--- src/rtl/snitch_regfile_writeback_pkg.sv ---
// Shared types and helpers for the Snitch register-file write-back block.
// wb_req_t is sized for the widest supported configuration; users fill only
// the low AddrWidth/DataWidth bits and the remaining bits stay zero.
package snitch_regfile_writeback_pkg;

    localparam int MaxAddrWidth = 16;
    localparam int MaxDataWidth = 64;

    typedef struct packed {
        logic [MaxAddrWidth-1:0] addr;
        logic [MaxDataWidth-1:0] data;
    } wb_req_t;

    // Number of architectural registers addressed by an addr_width-bit index.
    function automatic int NumWords(input int addr_width);
        return 1 << addr_width;
    endfunction

endpackage

--- src/rtl/snitch_regfile_writeback_rr_arb.sv ---
// Round-robin arbiter: the search starts at r_ptr, the first asserted request
// wins a one-hot grant, and the pointer moves just past the winner. With no
// request the pointer holds. The grant depends combinationally on req_i.
module snitch_regfile_writeback_rr_arb #(
    parameter int NrSources = 3
) (
    input  logic                 clk_i,
    input  logic                 rst_ni,
    input  logic [NrSources-1:0] req_i,
    output logic [NrSources-1:0] gnt_o
);

    localparam int PtrWidth = (NrSources > 1) ? $clog2(NrSources) : 1;

    logic [PtrWidth-1:0] r_ptr;
    logic [PtrWidth-1:0] w_ptr_next;
    logic                w_found;

    // Scan the requests in rotating priority order starting at the pointer.
    always_comb begin
        gnt_o      = '0;
        w_found    = 1'b0;
        w_ptr_next = r_ptr;
        for (int i = 0; i < NrSources; i++) begin
            if (!w_found && req_i[(int'(r_ptr) + i) % NrSources]) begin
                gnt_o[(int'(r_ptr) + i) % NrSources] = 1'b1;
                w_found    = 1'b1;
                w_ptr_next = PtrWidth'((int'(r_ptr) + i + 1) % NrSources);
            end
        end
    end

    // Pointer register, cleared asynchronously.
    always_ff @(posedge clk_i or negedge rst_ni) begin
        if (!rst_ni) begin
            r_ptr <= '0;
        end else begin
            r_ptr <= w_ptr_next;
        end
    end

endmodule

--- src/rtl/snitch_regfile_writeback.sv ---
// Write-side initiator for the Snitch register file: round-robin arbitration
// of write-back producers, a single registered write port and a busy
// scoreboard of destinations with writes in flight.
// Handshake: a source is accepted in the cycle where src_valid_i && src_ready_o;
// src_ready_o is one-hot or zero and always grants some valid source, because
// the register file never stalls. Requesters hold addr/data until accepted.
// Optional macro SNITCH_REGFILE_WRITEBACK_FWD_EN enables the forwarding
// query ports; without it fwd_hit_o/fwd_data_o are tied to zero.
module snitch_regfile_writeback
    import snitch_regfile_writeback_pkg::*;
#(
    parameter int NrSources   = 3,
    parameter int DataWidth   = 32,
    parameter int AddrWidth   = 5,
    parameter bit ZeroRegZero = 1'b1,
    parameter int NrReadPorts = 2
) (
    input  logic                                  clk_i,
    input  logic                                  rst_ni,
    input  logic [NrSources-1:0]                  src_valid_i,
    output logic [NrSources-1:0]                  src_ready_o,
    input  logic [NrSources-1:0][AddrWidth-1:0]   src_addr_i,
    input  logic [NrSources-1:0][DataWidth-1:0]   src_data_i,
    input  logic                                  sb_set_valid_i,
    input  logic [AddrWidth-1:0]                  sb_set_addr_i,
    output logic [NumWords(AddrWidth)-1:0]        busy_o,
    output logic [AddrWidth-1:0]                  waddr_o,
    output logic [DataWidth-1:0]                  wdata_o,
    output logic                                  we_o,
    input  logic [NrReadPorts-1:0][AddrWidth-1:0] fwd_raddr_i,
    output logic [NrReadPorts-1:0]                fwd_hit_o,
    output logic [NrReadPorts-1:0][DataWidth-1:0] fwd_data_o
);

    localparam int Words = NumWords(AddrWidth);

    logic [NrSources-1:0] w_gnt;
    logic                 w_accept;
    logic                 w_write;
    wb_req_t              w_sel;
    wb_req_t              r_out;
    logic                 r_we;
    logic [Words-1:0]     r_busy;
    logic [Words-1:0]     w_set;
    logic [Words-1:0]     w_clr;
    logic                 w_unused_stage;

    snitch_regfile_writeback_rr_arb #(
        .NrSources (NrSources)
    ) i_rr_arb (
        .clk_i  (clk_i),
        .rst_ni (rst_ni),
        .req_i  (src_valid_i),
        .gnt_o  (w_gnt)
    );

    assign src_ready_o = w_gnt;
    assign w_accept    = |w_gnt;

    // Mux the granted source's request into a write-back record.
    always_comb begin
        w_sel = '0;
        for (int i = 0; i < NrSources; i++) begin
            if (w_gnt[i]) begin
                w_sel.addr[AddrWidth-1:0] = src_addr_i[i];
                w_sel.data[DataWidth-1:0] = src_data_i[i];
            end
        end
    end

    // A write to the hard-wired zero register is accepted but never issued.
    assign w_write = w_accept && !(ZeroRegZero && (w_sel.addr == '0));

    // Output stage: one write per accepted request, address/data hold otherwise.
    always_ff @(posedge clk_i or negedge rst_ni) begin
        if (!rst_ni) begin
            r_we  <= 1'b0;
            r_out <= '0;
        end else begin
            r_we <= w_write;
            if (w_write) begin
                r_out <= w_sel;
            end
        end
    end

    assign we_o           = r_we;
    assign waddr_o        = r_out.addr[AddrWidth-1:0];
    assign wdata_o        = r_out.data[DataWidth-1:0];
    assign w_unused_stage = ^r_out;

    // Scoreboard set/clear vectors: clear on commit, set from issue.
    always_comb begin
        w_set = '0;
        w_clr = '0;
        for (int a = 0; a < Words; a++) begin
            w_set[a] = sb_set_valid_i && (sb_set_addr_i == AddrWidth'(a));
            w_clr[a] = r_we && (waddr_o == AddrWidth'(a));
        end
        if (ZeroRegZero) begin
            w_set[0] = 1'b0;
        end
    end

    // Busy bits: set wins over clear so a newer in-flight write stays tracked.
    always_ff @(posedge clk_i or negedge rst_ni) begin
        if (!rst_ni) begin
            r_busy <= '0;
        end else begin
            r_busy <= (r_busy & ~w_clr) | w_set;
        end
    end

    assign busy_o = r_busy;

`ifdef SNITCH_REGFILE_WRITEBACK_FWD_EN
    // Bypass the write landing this edge to matching read queries.
    always_comb begin
        fwd_hit_o  = '0;
        fwd_data_o = '0;
        for (int i = 0; i < NrReadPorts; i++) begin
            fwd_hit_o[i] = r_we && (waddr_o == fwd_raddr_i[i]) &&
                           !(ZeroRegZero && (waddr_o == '0));
            if (fwd_hit_o[i]) begin
                fwd_data_o[i] = wdata_o;
            end
        end
    end
`else
    logic w_unused_fwd;
    assign w_unused_fwd = ^fwd_raddr_i;
    assign fwd_hit_o    = '0;
    assign fwd_data_o   = '0;
`endif

endmodule

--- config.mk ---
export PLATFORM = asap7
export DESIGN_NAME = snitch_regfile_writeback
export DESIGN_NICKNAME = d
export VERILOG_FILES = /design/src/rtl/snitch_regfile_writeback_pkg.sv /design/src/rtl/snitch_regfile_writeback_rr_arb.sv /design/src/rtl/snitch_regfile_writeback.sv
export SDC_FILE = /design/constraint.sdc
export NUM_CORES = 1
export LEC_CHECK = 0
export ABC_AREA = 1
export BUFFER_PORTS_ARGS = -buffer_cell BUFx2_ASAP7_75t_R
export CAP_MARGIN = 10
export CORE_UTILIZATION = 35
export CORNER = BC
export CTS_CLUSTER_DIAMETER = 20
export DETAILED_ROUTE_END_ITERATION = 10
export HOLD_SLACK_MARGIN = 5.0
export PLACE_DENSITY = 0.71
export SYNTH_ARGS = -nofsm -noshare
export SYNTH_HDL_FRONTEND = slang
export SYNTH_SLANG_ARGS = --single-unit
--- constraint.sdc ---
# times in ps, capacitances in fF
create_clock -name clk_i -period 460 [get_ports clk_i]
set_input_delay 23 -clock clk_i [delete_from_list [all_inputs] [get_ports clk_i]]
set_output_delay 23 -clock clk_i [all_outputs]
set_load 0.5 [all_outputs]
==> results of run 1 <==
-- cell families (layout without fill, tap and decap cells) --
kind of cell	after synthesis	after routing
and+or+nand+nor	176	176
AOI/OAI and AO/OA	148	148
xor gates and xnor gates	1	1
other	2	138
buffers and inverters	190	356
DFF	72	72
-- per-layer routing --
layer	vias to the layer above	share of wire	global-route usage	wire length (µm)
M1	2361	-	-	-
M2	3298	0.35	0.1754	680
M3	549	0.44	0.1411	850
M4	134	0.16	0.04993	314
M5	2	0.049	0.02814	96
M6	0	0	0	0
M7	-	0	0	0
-- worst min-delay path: cells and delay by family --
kind,cells,cell delay (ps)
and+or+nand+nor,1,5
AOI/OAI and AO/OA,3,31
buffers and inverters,1,10
-- power by group through the flow --
stage	logic [mW]	clock network, mW	registers (mW)
after global routing	1.55	0.181	0.478
after detailed placement	1.45	0	0.478
after CTS	1.49	0.174	0.471
after global placement	1.45	0	0.477
after floorplan	1.31	0	0.445
final	1.47	0.171	0.471
-- flip-flops by register name, summed over array words and instances (netlist names) --
| signal | count |
|---|---|
| wdata_o | 32 |
| busy_o | 32 |
| i_rr_arb.r_ptr | 2 |
| waddr_o | 5 |
| we_o | 1 |
-- through the flow --
step / std cells / hold WS, ps
2_1_floorplan: 725 / 6.097
4_1_cts: 1003 / 6.186
6_report: 1003 / 7.913
3_3_place_gp: 937 / 27.44
3_5_place_dp: 937 / 27.41
5_1_grt: 1003 / 5.792
-- cell type report --
type,instances,area [µm²]
clock buffers,10,1.152
well taps,112,3.266
tie cells,138,6.036
inverters,87,3.937
fillers,1228,126.9
multi-input cells,325,41.20
flip-flops and latches,72,27.29
repair buffers,253,18.69
clock inverters,6,0.9914
-- worst min-delay path by stage --
stage / slack, ps / end / cells past startpoint / startpoint
final: 8 / wdata_o[20]$_DFFE_PN0P_ / 5 / src_data_i[52]
after global routing: 6 / busy_o[24]$_DFF_PN0_ / 3 / sb_set_addr_i[0]
after CTS: 6 / wdata_o[20]$_DFFE_PN0P_ / 5 / src_data_i[52]
after detailed placement: 27 / busy_o[4]$_DFF_PN0_ / 1 / rst_ni
after global placement: 27 / busy_o[4]$_DFF_PN0_ / 1 / rst_ni
after floorplan: 6 / busy_o[0]$_DFF_PN0_ / 0 / rst_ni
-- cell usage in the layout, fill, tap and decap left out, types with 2 or more instances in the layout --
| cell type | Yosys | final |
|---|---|---|
| BUFx2_ASAP7_75t_R | 93 | 244 |
| INVx1_ASAP7_75t_R | 82 | 82 |
| DFFASRHQNx1_ASAP7_75t_R | 72 | 72 |
| TIEHIx1_ASAP7_75t_R | 1 | 72 |
| TIELOx1_ASAP7_75t_R | 1 | 66 |
| AO21x1_ASAP7_75t_R | 60 | 60 |
| OAI21x1_ASAP7_75t_R | 52 | 52 |
| AND2x2_ASAP7_75t_R | 35 | 35 |
| NAND2x2_ASAP7_75t_R | 33 | 33 |
| OR5x1_ASAP7_75t_R | 31 | 31 |
| AO32x1_ASAP7_75t_R | 31 | 31 |
| NAND3x2_ASAP7_75t_R | 31 | 31 |
| NAND2x1_ASAP7_75t_R | 15 | 15 |
| NOR2x1_ASAP7_75t_R | 14 | 14 |
| BUFx4_ASAP7_75t_R | 0 | 9 |
| NAND3x1_ASAP7_75t_R | 8 | 8 |
| BUFx3_ASAP7_75t_R | 0 | 7 |
| INVx3_ASAP7_75t_R | 2 | 4 |
| AOI22x1_ASAP7_75t_R | 3 | 3 |
| AND5x1_ASAP7_75t_R | 2 | 2 |
| OR4x1_ASAP7_75t_R | 2 | 2 |
| OA21x2_ASAP7_75t_R | 2 | 2 |
| INVx2_ASAP7_75t_R | 2 | 2 |
| AND3x2_ASAP7_75t_R | 2 | 2 |
| INVx5_ASAP7_75t_R | 0 | 2 |
| CKINVDCx5p33_ASAP7_75t_R | 0 | 2 |
| BUFx6f_ASAP7_75t_R | 4 | 2 |
-- what timing repair did --
action | in CTS | in global routing
setup endpoints to repair | 0 | 0
hold buffers | 50 | 0
gates resized for setup | 0 | 0
hold endpoints to repair | 50 | 0
==> results.md, run 1 <==
- Ranked by instance count, the synthesized netlist is headed by BUFx2_ASAP7_75t_R, INVx1_ASAP7_75t_R, DFFASRHQNx1_ASAP7_75t_R, AO21x1_ASAP7_75t_R, OAI21x1_ASAP7_75t_R.
- The latest clock arrival within the worst-skew pair is roughly 49 ps.
- The share of final-layout standard cells stronger than drive strength 1 is 0.4254.
- In this run the number of cells on the critical path is 14.
- During placement, the flow inserted port buffers numbering ~190.
- The leakage component of the power is about 50 nW.
- The tree is rooted in a BUFx4_ASAP7_75t_R.
- The cell count after synthesis is a little under 600.
- The average instance in the mapped netlist occupies around 0.14 µm².
- The synthesized netlist occupies a cell area of 81.02 µm².
- The critical path ends at wdata_o[31]$_DFFE_PN0P_.
- The global-route wire length before repair is 3043 µm.
- For this run, the number of Yosys warnings is 1.
- Setup repair after global routing left no endpoint under its margin.
- Cell internal power was estimated by the tool at 1.031 mW.
- The kind of cell adding the most delay to the critical path is simple AND/OR/NAND/NOR gates.
- In this run the critical register-to-register path is captured at wdata_o[31]$_DFFE_PN0P_.
- The area fraction in and, or, nand and nor cells after synthesis is 0.3142.
- TritonCTS built the clock tree.
- Entering global routing, the biggest net connects 60 pins.
- The adder-cell share of the synthesized area is 0.
- The clock tree synthesis step divided the H-tree into 3 levels.
- The starting density of the core is 0.3531.
- The floorplan step set the die height to roughly 17 µm.
- For this run, design rule violations remaining after detail routing come to 0.
- The share of total power dissipated in combinational logic is 0.696.
- The number of antenna diodes in the final layout is 0.
- The summed negative setup slack over all endpoints is 0 ps.
- The floorplan step defined a die boundary enclosing just under 300 µm².
- The number of buffers between clock root and the deepest sink is 2.
- The maximum clock frequency is around 2.8 GHz.
- The number of clock buffers added by TritonCTS is 9.
- The number of max-slew violations in the final report is 0.
- The most critical setup path has its startpoint at i_rr_arb.r_ptr[1]$_DFFE_PN0P_.
- For this run, the register share of the synthesized area comes to 0.3369.
- The number of standard-cell rows in the floorplan is between 50 and 60.
- The final number of hold-violating endpoints is 0.
- The tool flagged a number of max-cap violations equal to 0.
- The critical path goes through INVx3 -> NAND2x1 -> NOR2x1 -> NOR2x1 -> NAND2x1 -> NAND2x1 -> OAI21x1 -> OAI21x1 -> NAND2x1 -> BUFx2 -> NOR2x1 -> NAND3x2 -> OAI21x1 -> NAND2x2.
- After global routing the overflow that remains totals 0.
- The register share of total power is 0.223.
- The worst stage delay on the critical path is 67 ps.
- The data required time at the worst endpoint is between 400 and 500 ps.
- The kind of capture point of the worst setup path is a flip-flop.
- The main combinational cell family by area after synthesis is simple AND/OR/NAND/NOR gates.
- After detailed routing, the total wire length is 1942 µm.
- The area added between synthesis and finish is 26.60%.
- The critical path contains buffers and inverters numbering 2 combined.
- Clock-pin slew was measured on the worst setup and hold paths at slightly above 20 ps.
- For this run, the share of the core covered by cells in the final layout is 0.4471.
- DFFASRHQNx1_ASAP7_75t_R takes more of the synthesized area than any other cell.
- Setup violations remaining at the end of the flow were counted as 0.
- The detailed-routing iteration count for the pre-antenna-repair pass is 4.
- The switching share of total power is 0.5125.
- Summing over every cut layer, the via total after detailed routing is between 6000 and 7000.
- The biggest fanout along the worst timing path is 32.
- The worst-case register-to-register setup slack is between 100 and 150 ps.
- The number of different library cells in the post-synthesis netlist is 30.
- The critical path is of the reg2reg type.
- The transition time of the tightest slew-check pin is between 150 and 200 ps.
- After routing the design area is about 100 µm².
- The maximum resistive drop on vdd is about 5900 µV.
- By instance count, the cell type seen most on the critical path is NAND2x1_ASAP7_75t_R.
- Using the TritonRoute via totals, the vias-per-cell ratio works out to around 6.3.
- On the critical path, the stage with the largest delay is an instance of DFFASRHQNx1_ASAP7_75t_R.
- In the final design database the tool counted ~1000 nets.
- Dividing the detail-routed wire length by the instance count gives 1.936 µm.
- The most numerous cell in the Yosys netlist is BUFx2_ASAP7_75t_R.
- The fraction of registers with async set or reset after synthesis is 1.000.
- The largest clock skew in the final design is about 4 ps.
- The area fraction of the dominant cell type after synthesis is 0.3369.
- The worst register-to-register path begins at i_rr_arb.r_ptr[1]$_DFFE_PN0P_.
- The count of pins on the block boundary is ~270.
- For this run, the total global-route usage over all layers was measured as 0.07943.
- The smallest clock period supported by the final layout is computed as ~350 ps.
- The fraction of synthesized cell area in xor and xnor cells is 0.002159.
- The completed layout was analyzed and its total power is 2.114 mW.
- The number of cell instances on the worst register-to-register path is 14.
- The worst path meets setup with around 110 ps of slack.
- The half-perimeter wire length after detailed placement is between 1000 and 1500 µm.
- Synthesis inferred 72 register bits.
- The placed instances occupy a cell area of between 90 and 100 µm².
- In the post-synthesis netlist, the biggest area contributors are DFFASRHQNx1_ASAP7_75t_R, NAND3x2_ASAP7_75t_R, BUFx2_ASAP7_75t_R.
- The portion of total power attributed to the clock network is 0.081.
- The number of sinks handled by clock tree synthesis is ~70.
- STA puts the critical path data arrival time at slightly below 400 ps.
- The worst min-delay path class is in2reg.
- In the finished design, the share of the clock period the worst path needs comes to 0.7717.
- The number of global-route vias before repair is between 6000 and 7000.
- The max-slew headroom at the worst pin is 0.4832.
- The detailed router finished its first iteration with approximately 170 violations.
- STA classifies the critical path startpoint as a flip-flop.
- The synthesized-area fraction occupied by ao, oa, aoi and oai cells is 0.1922.
- The run finished with clean final reports.
- The worst slack at placement is between 100 and 150 ps.
- The region available for standard cell placement spans between 200 and 250 µm².
- The ratio of total power to cell area is a little over 20000 nW/µm².
- The analysis attributes to net switching a power of 1.083 mW.
- The global placer's final weighted congestion is roughly 0.58.
- Among all flip-flop cells after synthesis, the most frequent one is DFFASRHQNx1_ASAP7_75t_R.
- The residual antenna-violating net count after detailed routing is 0.
- Once the clock tree was built, the setup fixing pass inserted 0 buffers.
- The die span in x is between 15 and 20 µm.
No activity file was read; power rests on OpenSTA's default activity.
==> run 2: changes to the inputs <==
==> constraint.sdc (replaced) <==
# times in ps, capacitances in fF
create_clock -name clk_i -period 350 [get_ports clk_i]
set_input_delay 17.5 -clock clk_i [delete_from_list [all_inputs] [get_ports clk_i]]
set_output_delay 17.5 -clock clk_i [all_outputs]
set_load 0.5 [all_outputs]
==> run 2 against run 1 <==
  * Cell count grew 6.8%
  * Design area grew 5.1%
  * Worst hold slack got worse by 4.4 ps
  * Via count increased by 5.4%
  * Clock-buffer cell count grew 1
  * Clock skew shrank 0.67 ps
  * Clock power grew 29%
  * Die area stayed put
  * Largest cell class unchanged
==> results.md, run 2 (synthesis gave the netlist of run 1 again) <==
- Status: finished clean (unchanged).
- The maximum resistive drop on vdd was 9108 µV (was 5936 µV).
- The area enclosed by the die boundary is 296.3 µm² (unchanged).
- The count of input and output buffers came to 194 (unchanged).
- The clock tree from TritonCTS is built (unchanged).
- The detailed-routing iteration count for the pre-antenna-repair pass is 4 (unchanged).
- Unrepaired setup endpoints after global routing: false (unchanged).
- The half-perimeter wire length after detailed placement was 1526 µm (was 1489 µm).
- The data arrival time of the worst path is 370 ps (was 389 ps).
- The portion of the clock cycle consumed by the worst path in the final layout is 0.9561 (was 0.7717).
- The number of standard-cell rows in the floorplan is 56 (unchanged).
- The area added between synthesis and finish is 33.00% (was 26.60%).
- The total clock buffers created by CTS was 9 (unchanged).
- The worst min-delay path class was in2async (was in2reg).
- The number of cells on the critical path was 16 (was 14).
- The number of max-slew violations in the final report is 0 (unchanged).
- The total DRC errors in the routed layout is 0 (unchanged).
- Commonest cells after routing, fill and taps aside: BUFx2_ASAP7_75t_R, INVx1_ASAP7_75t_R, DFFASRHQNx1_ASAP7_75t_R, TIEHIx1_ASAP7_75t_R, TIELOx1_ASAP7_75t_R (unchanged).
- The routed length on M3 is 925 µm (was 850 µm).
- The area of the multi-input gates is 41.20 µm² (unchanged).
- The via count came to 6687 (was 6344).
- The die span in x is 17.21 µm (unchanged).
- The cell at the root of the clock tree is BUFx4_ASAP7_75t_R (unchanged).
- The chip height is 17.21 µm (unchanged).
- The count of pins on the block boundary is 271 (unchanged).
- The number of placed instances, taps included is 944 (was 937).
- The final worst-path setup slack is 15.37 ps (was 105.0 ps).
- The residual antenna-violating net count after detailed routing is 0 (unchanged).
- The via density per instance is 6.244 (was 6.325).
- The share of final-layout standard cells stronger than drive strength 1 is 0.4661 (was 0.4254).
- The H-tree depth came to 3 (unchanged).
- The critical path class is reg2reg (unchanged).
- The number of buffer and inverter stages on the critical path is 6 (was 2).
- The count of non-filler cells in the finished layout is 1071 (was 1003).
- The total core area is 229.4 µm² (unchanged).
- The number of violations of the max-capacitance limit came to 0 (unchanged).
- The number of global-route vias before repair is 6449 (was 6080).
- The starting density of the core is 0.3531 (unchanged).
- The number of design-rule violations left by the first detailed-router iteration is 131 (was 165).
- The summed negative setup slack over all endpoints was 0 ps (unchanged).
- The total global routing track utilization is 0.08375 (was 0.07943).
- The count of final setup violators is 0 (unchanged).
- The routed length on M2 is 701 µm (was 680 µm).
- The global-route wire length before repair is 3239 µm (was 3043 µm).
- The critical path startpoint category is a flip-flop (unchanged).
- The maximum clock frequency is 2.988 GHz (was 2.817 GHz).
- The layout net count is 1086 (was 1018).
- The clock-pin slew on the worst setup and hold paths was 19 ps (was 20 ps).
- The global placer's final weighted congestion is 0.5969 (was 0.5831).
- The number of antenna repair diodes is 0 (unchanged).
- The latest clock arrival within the worst-skew pair is 48 ps (was 49 ps).
- The sequential cell area is 27.29 µm² (unchanged).
- Cell-by-cell listing of the critical path: BUFx3 -> XOR2x1 -> NOR2x1 -> NOR2x1 -> NAND2x1 -> OAI21x1 -> NOR2x1 -> INVx1 -> BUFx6f -> AOI22x1 -> BUFx2 -> OAI21x1 -> BUFx2 -> OAI21x1 -> NAND2x2 -> BUFx2 (was INVx3 -> NAND2x1 -> NOR2x1 -> NOR2x1 -> NAND2x1 -> NAND2x1 -> OAI21x1 -> OAI21x1 -> NAND2x1 -> BUFx2 -> NOR2x1 -> NAND3x2 -> OAI21x1 -> NAND2x2).
- The final number of hold-violating endpoints is 0 (unchanged).
- The wire length on M4 is 314 µm (unchanged).
- The worst slack at placement is 39.40 ps (was 114.7 ps).
- The number of cell instances on the worst register-to-register path is 16 (was 14).
- The most common cell after layout, fill and taps aside is BUFx2_ASAP7_75t_R (unchanged).
- The ratio of total power to cell area is 27420 nW/µm² (was 20610 nW/µm²).
- The leakage component of the power is 53.46 nW (was 49.78 nW).
- The number of sinks handled by clock tree synthesis came to 72 (unchanged).
- The average wire length per cell after detail routing is 1.905 µm (was 1.936 µm).
- The largest clock skew in the final design is 3.385 ps (was 4.050 ps).
- The kind of cell adding the most delay to the critical path is buffers and inverters (was simple AND/OR/NAND/NOR gates).
- The minimum hold slack is 3.504 ps (was 7.913 ps).
- The total wire length after detailed routing is 2040 µm (was 1942 µm).
- The maximum number of pins on one net before global-route repair is 55 (was 60).
- The data required time at the worst endpoint is 385 ps (was 494 ps).
- The kind of capture point of the worst setup path is a flip-flop (unchanged).
- The uppermost signal routing layer after detailed routing is M5.
- The layout filler cell count was 1153 (was 1228).
- The number of buffers between clock root and the deepest sink is 2 (unchanged).
- The sum of overflow across all layers after global routing is 0 (unchanged).
- The final period demand of the worst path is 334.6 ps (was 355.0 ps).
- The highest-delay cell along the critical path is DFFASRHQNx1_ASAP7_75t_R (unchanged).
- The transition time of the tightest slew-check pin is 199.3 ps (was 165.4 ps).
- The worst stage delay on the critical path is 55 ps (was 67 ps).
- The biggest fanout along the worst timing path came to 17 (was 32).
- The max-slew headroom at the worst pin is 0.3771 (was 0.4832).
-- run 2: routing by layer --
metal	up-vias	GRT usage
M2	3513	0.1797
M4	122	0.05163
M1	2499	-
M7	-	0
M3	553	0.1538
M6	0	0
M5	0	0.02976
-- run 2: worst register-to-register path: stages, from the launching register on --
cell	delay [ps]
DFFASRHQNx1_ASAP7_75t_R	55
BUFx3_ASAP7_75t_R	20
XOR2x1_ASAP7_75t_R	21
NOR2x1_ASAP7_75t_R	12
NOR2x1_ASAP7_75t_R	11
NAND2x1_ASAP7_75t_R	10
OAI21x1_ASAP7_75t_R	26
NOR2x1_ASAP7_75t_R	13
INVx1_ASAP7_75t_R	33
BUFx6f_ASAP7_75t_R	31
AOI22x1_ASAP7_75t_R	13
BUFx2_ASAP7_75t_R	19
OAI21x1_ASAP7_75t_R	6
BUFx2_ASAP7_75t_R	17
OAI21x1_ASAP7_75t_R	11
NAND2x2_ASAP7_75t_R	12
BUFx2_ASAP7_75t_R	14
-- run 2: where the power goes --
group	total, mW	switching, mW	internal, mW	leakage [nW]
Combinational	2.14	1.27	0.870	44.0
Sequential	0.592	0.0682	0.524	8.20
Clock	0.220	0.126	0.0940	1.30
-- run 2: per-stage QoR --
step / instance area [µm²] / power (mW) / util
2_1_floorplan: 86.97 / 2.311 / -
3_3_place_gp: 97.69 / 2.575 / 0.4258
3_5_place_dp: 97.69 / 2.590 / 0.4258
4_1_cts: 107.4 / 2.957 / 0.4683
5_1_grt: 107.8 / 3.075 / 0.4697
6_report: 107.8 / 2.955 / 0.4697
-- run 2: timing repair --
item	4_1_cts	5_1_grt
setup buffers	0	3
hold buffers	108	0
setup endpoints to repair	0	1
endpoints found under the hold margin	49	0
gates resized for setup	0	0
-- run 2: area by class of cell --
| cell class | instances | share of cell area |
|---|---|---|
| flip-flops and latches | 72 | 0.2533 |
| repair buffers | 321 | 0.2241 |
| well taps | 112 | 0.03031 |
| clock buffers | 11 | 0.01137 |
| clock inverters | 5 | 0.006088 |
| tie cells | 138 | 0.05601 |
| multi-input cells | 325 | 0.3824 |
| inverters | 87 | 0.03653 |
-- run 2: worst paths after layout --
kind | to | startpoint | slack, ps
worst max-delay path | wdata_o[23]$_DFFE_PN0P_ | i_rr_arb.r_ptr[1]$_DFFE_PN0P_ | 15
worst min-delay path | busy_o[1]$_DFF_PN0_ | rst_ni | 4
worst max register to register | wdata_o[23]$_DFFE_PN0P_ | i_rr_arb.r_ptr[1]$_DFFE_PN0P_ | 15
worst min register to register | waddr_o[4]$_DFFE_PN0P_ | waddr_o[4]$_DFFE_PN0P_ | 44
max in group asynchronous | busy_o[23]$_DFF_PN0_ | rst_ni | 275
min in group clk_i | wdata_o[27]$_DFFE_PN0P_ | src_data_i[59] | 7
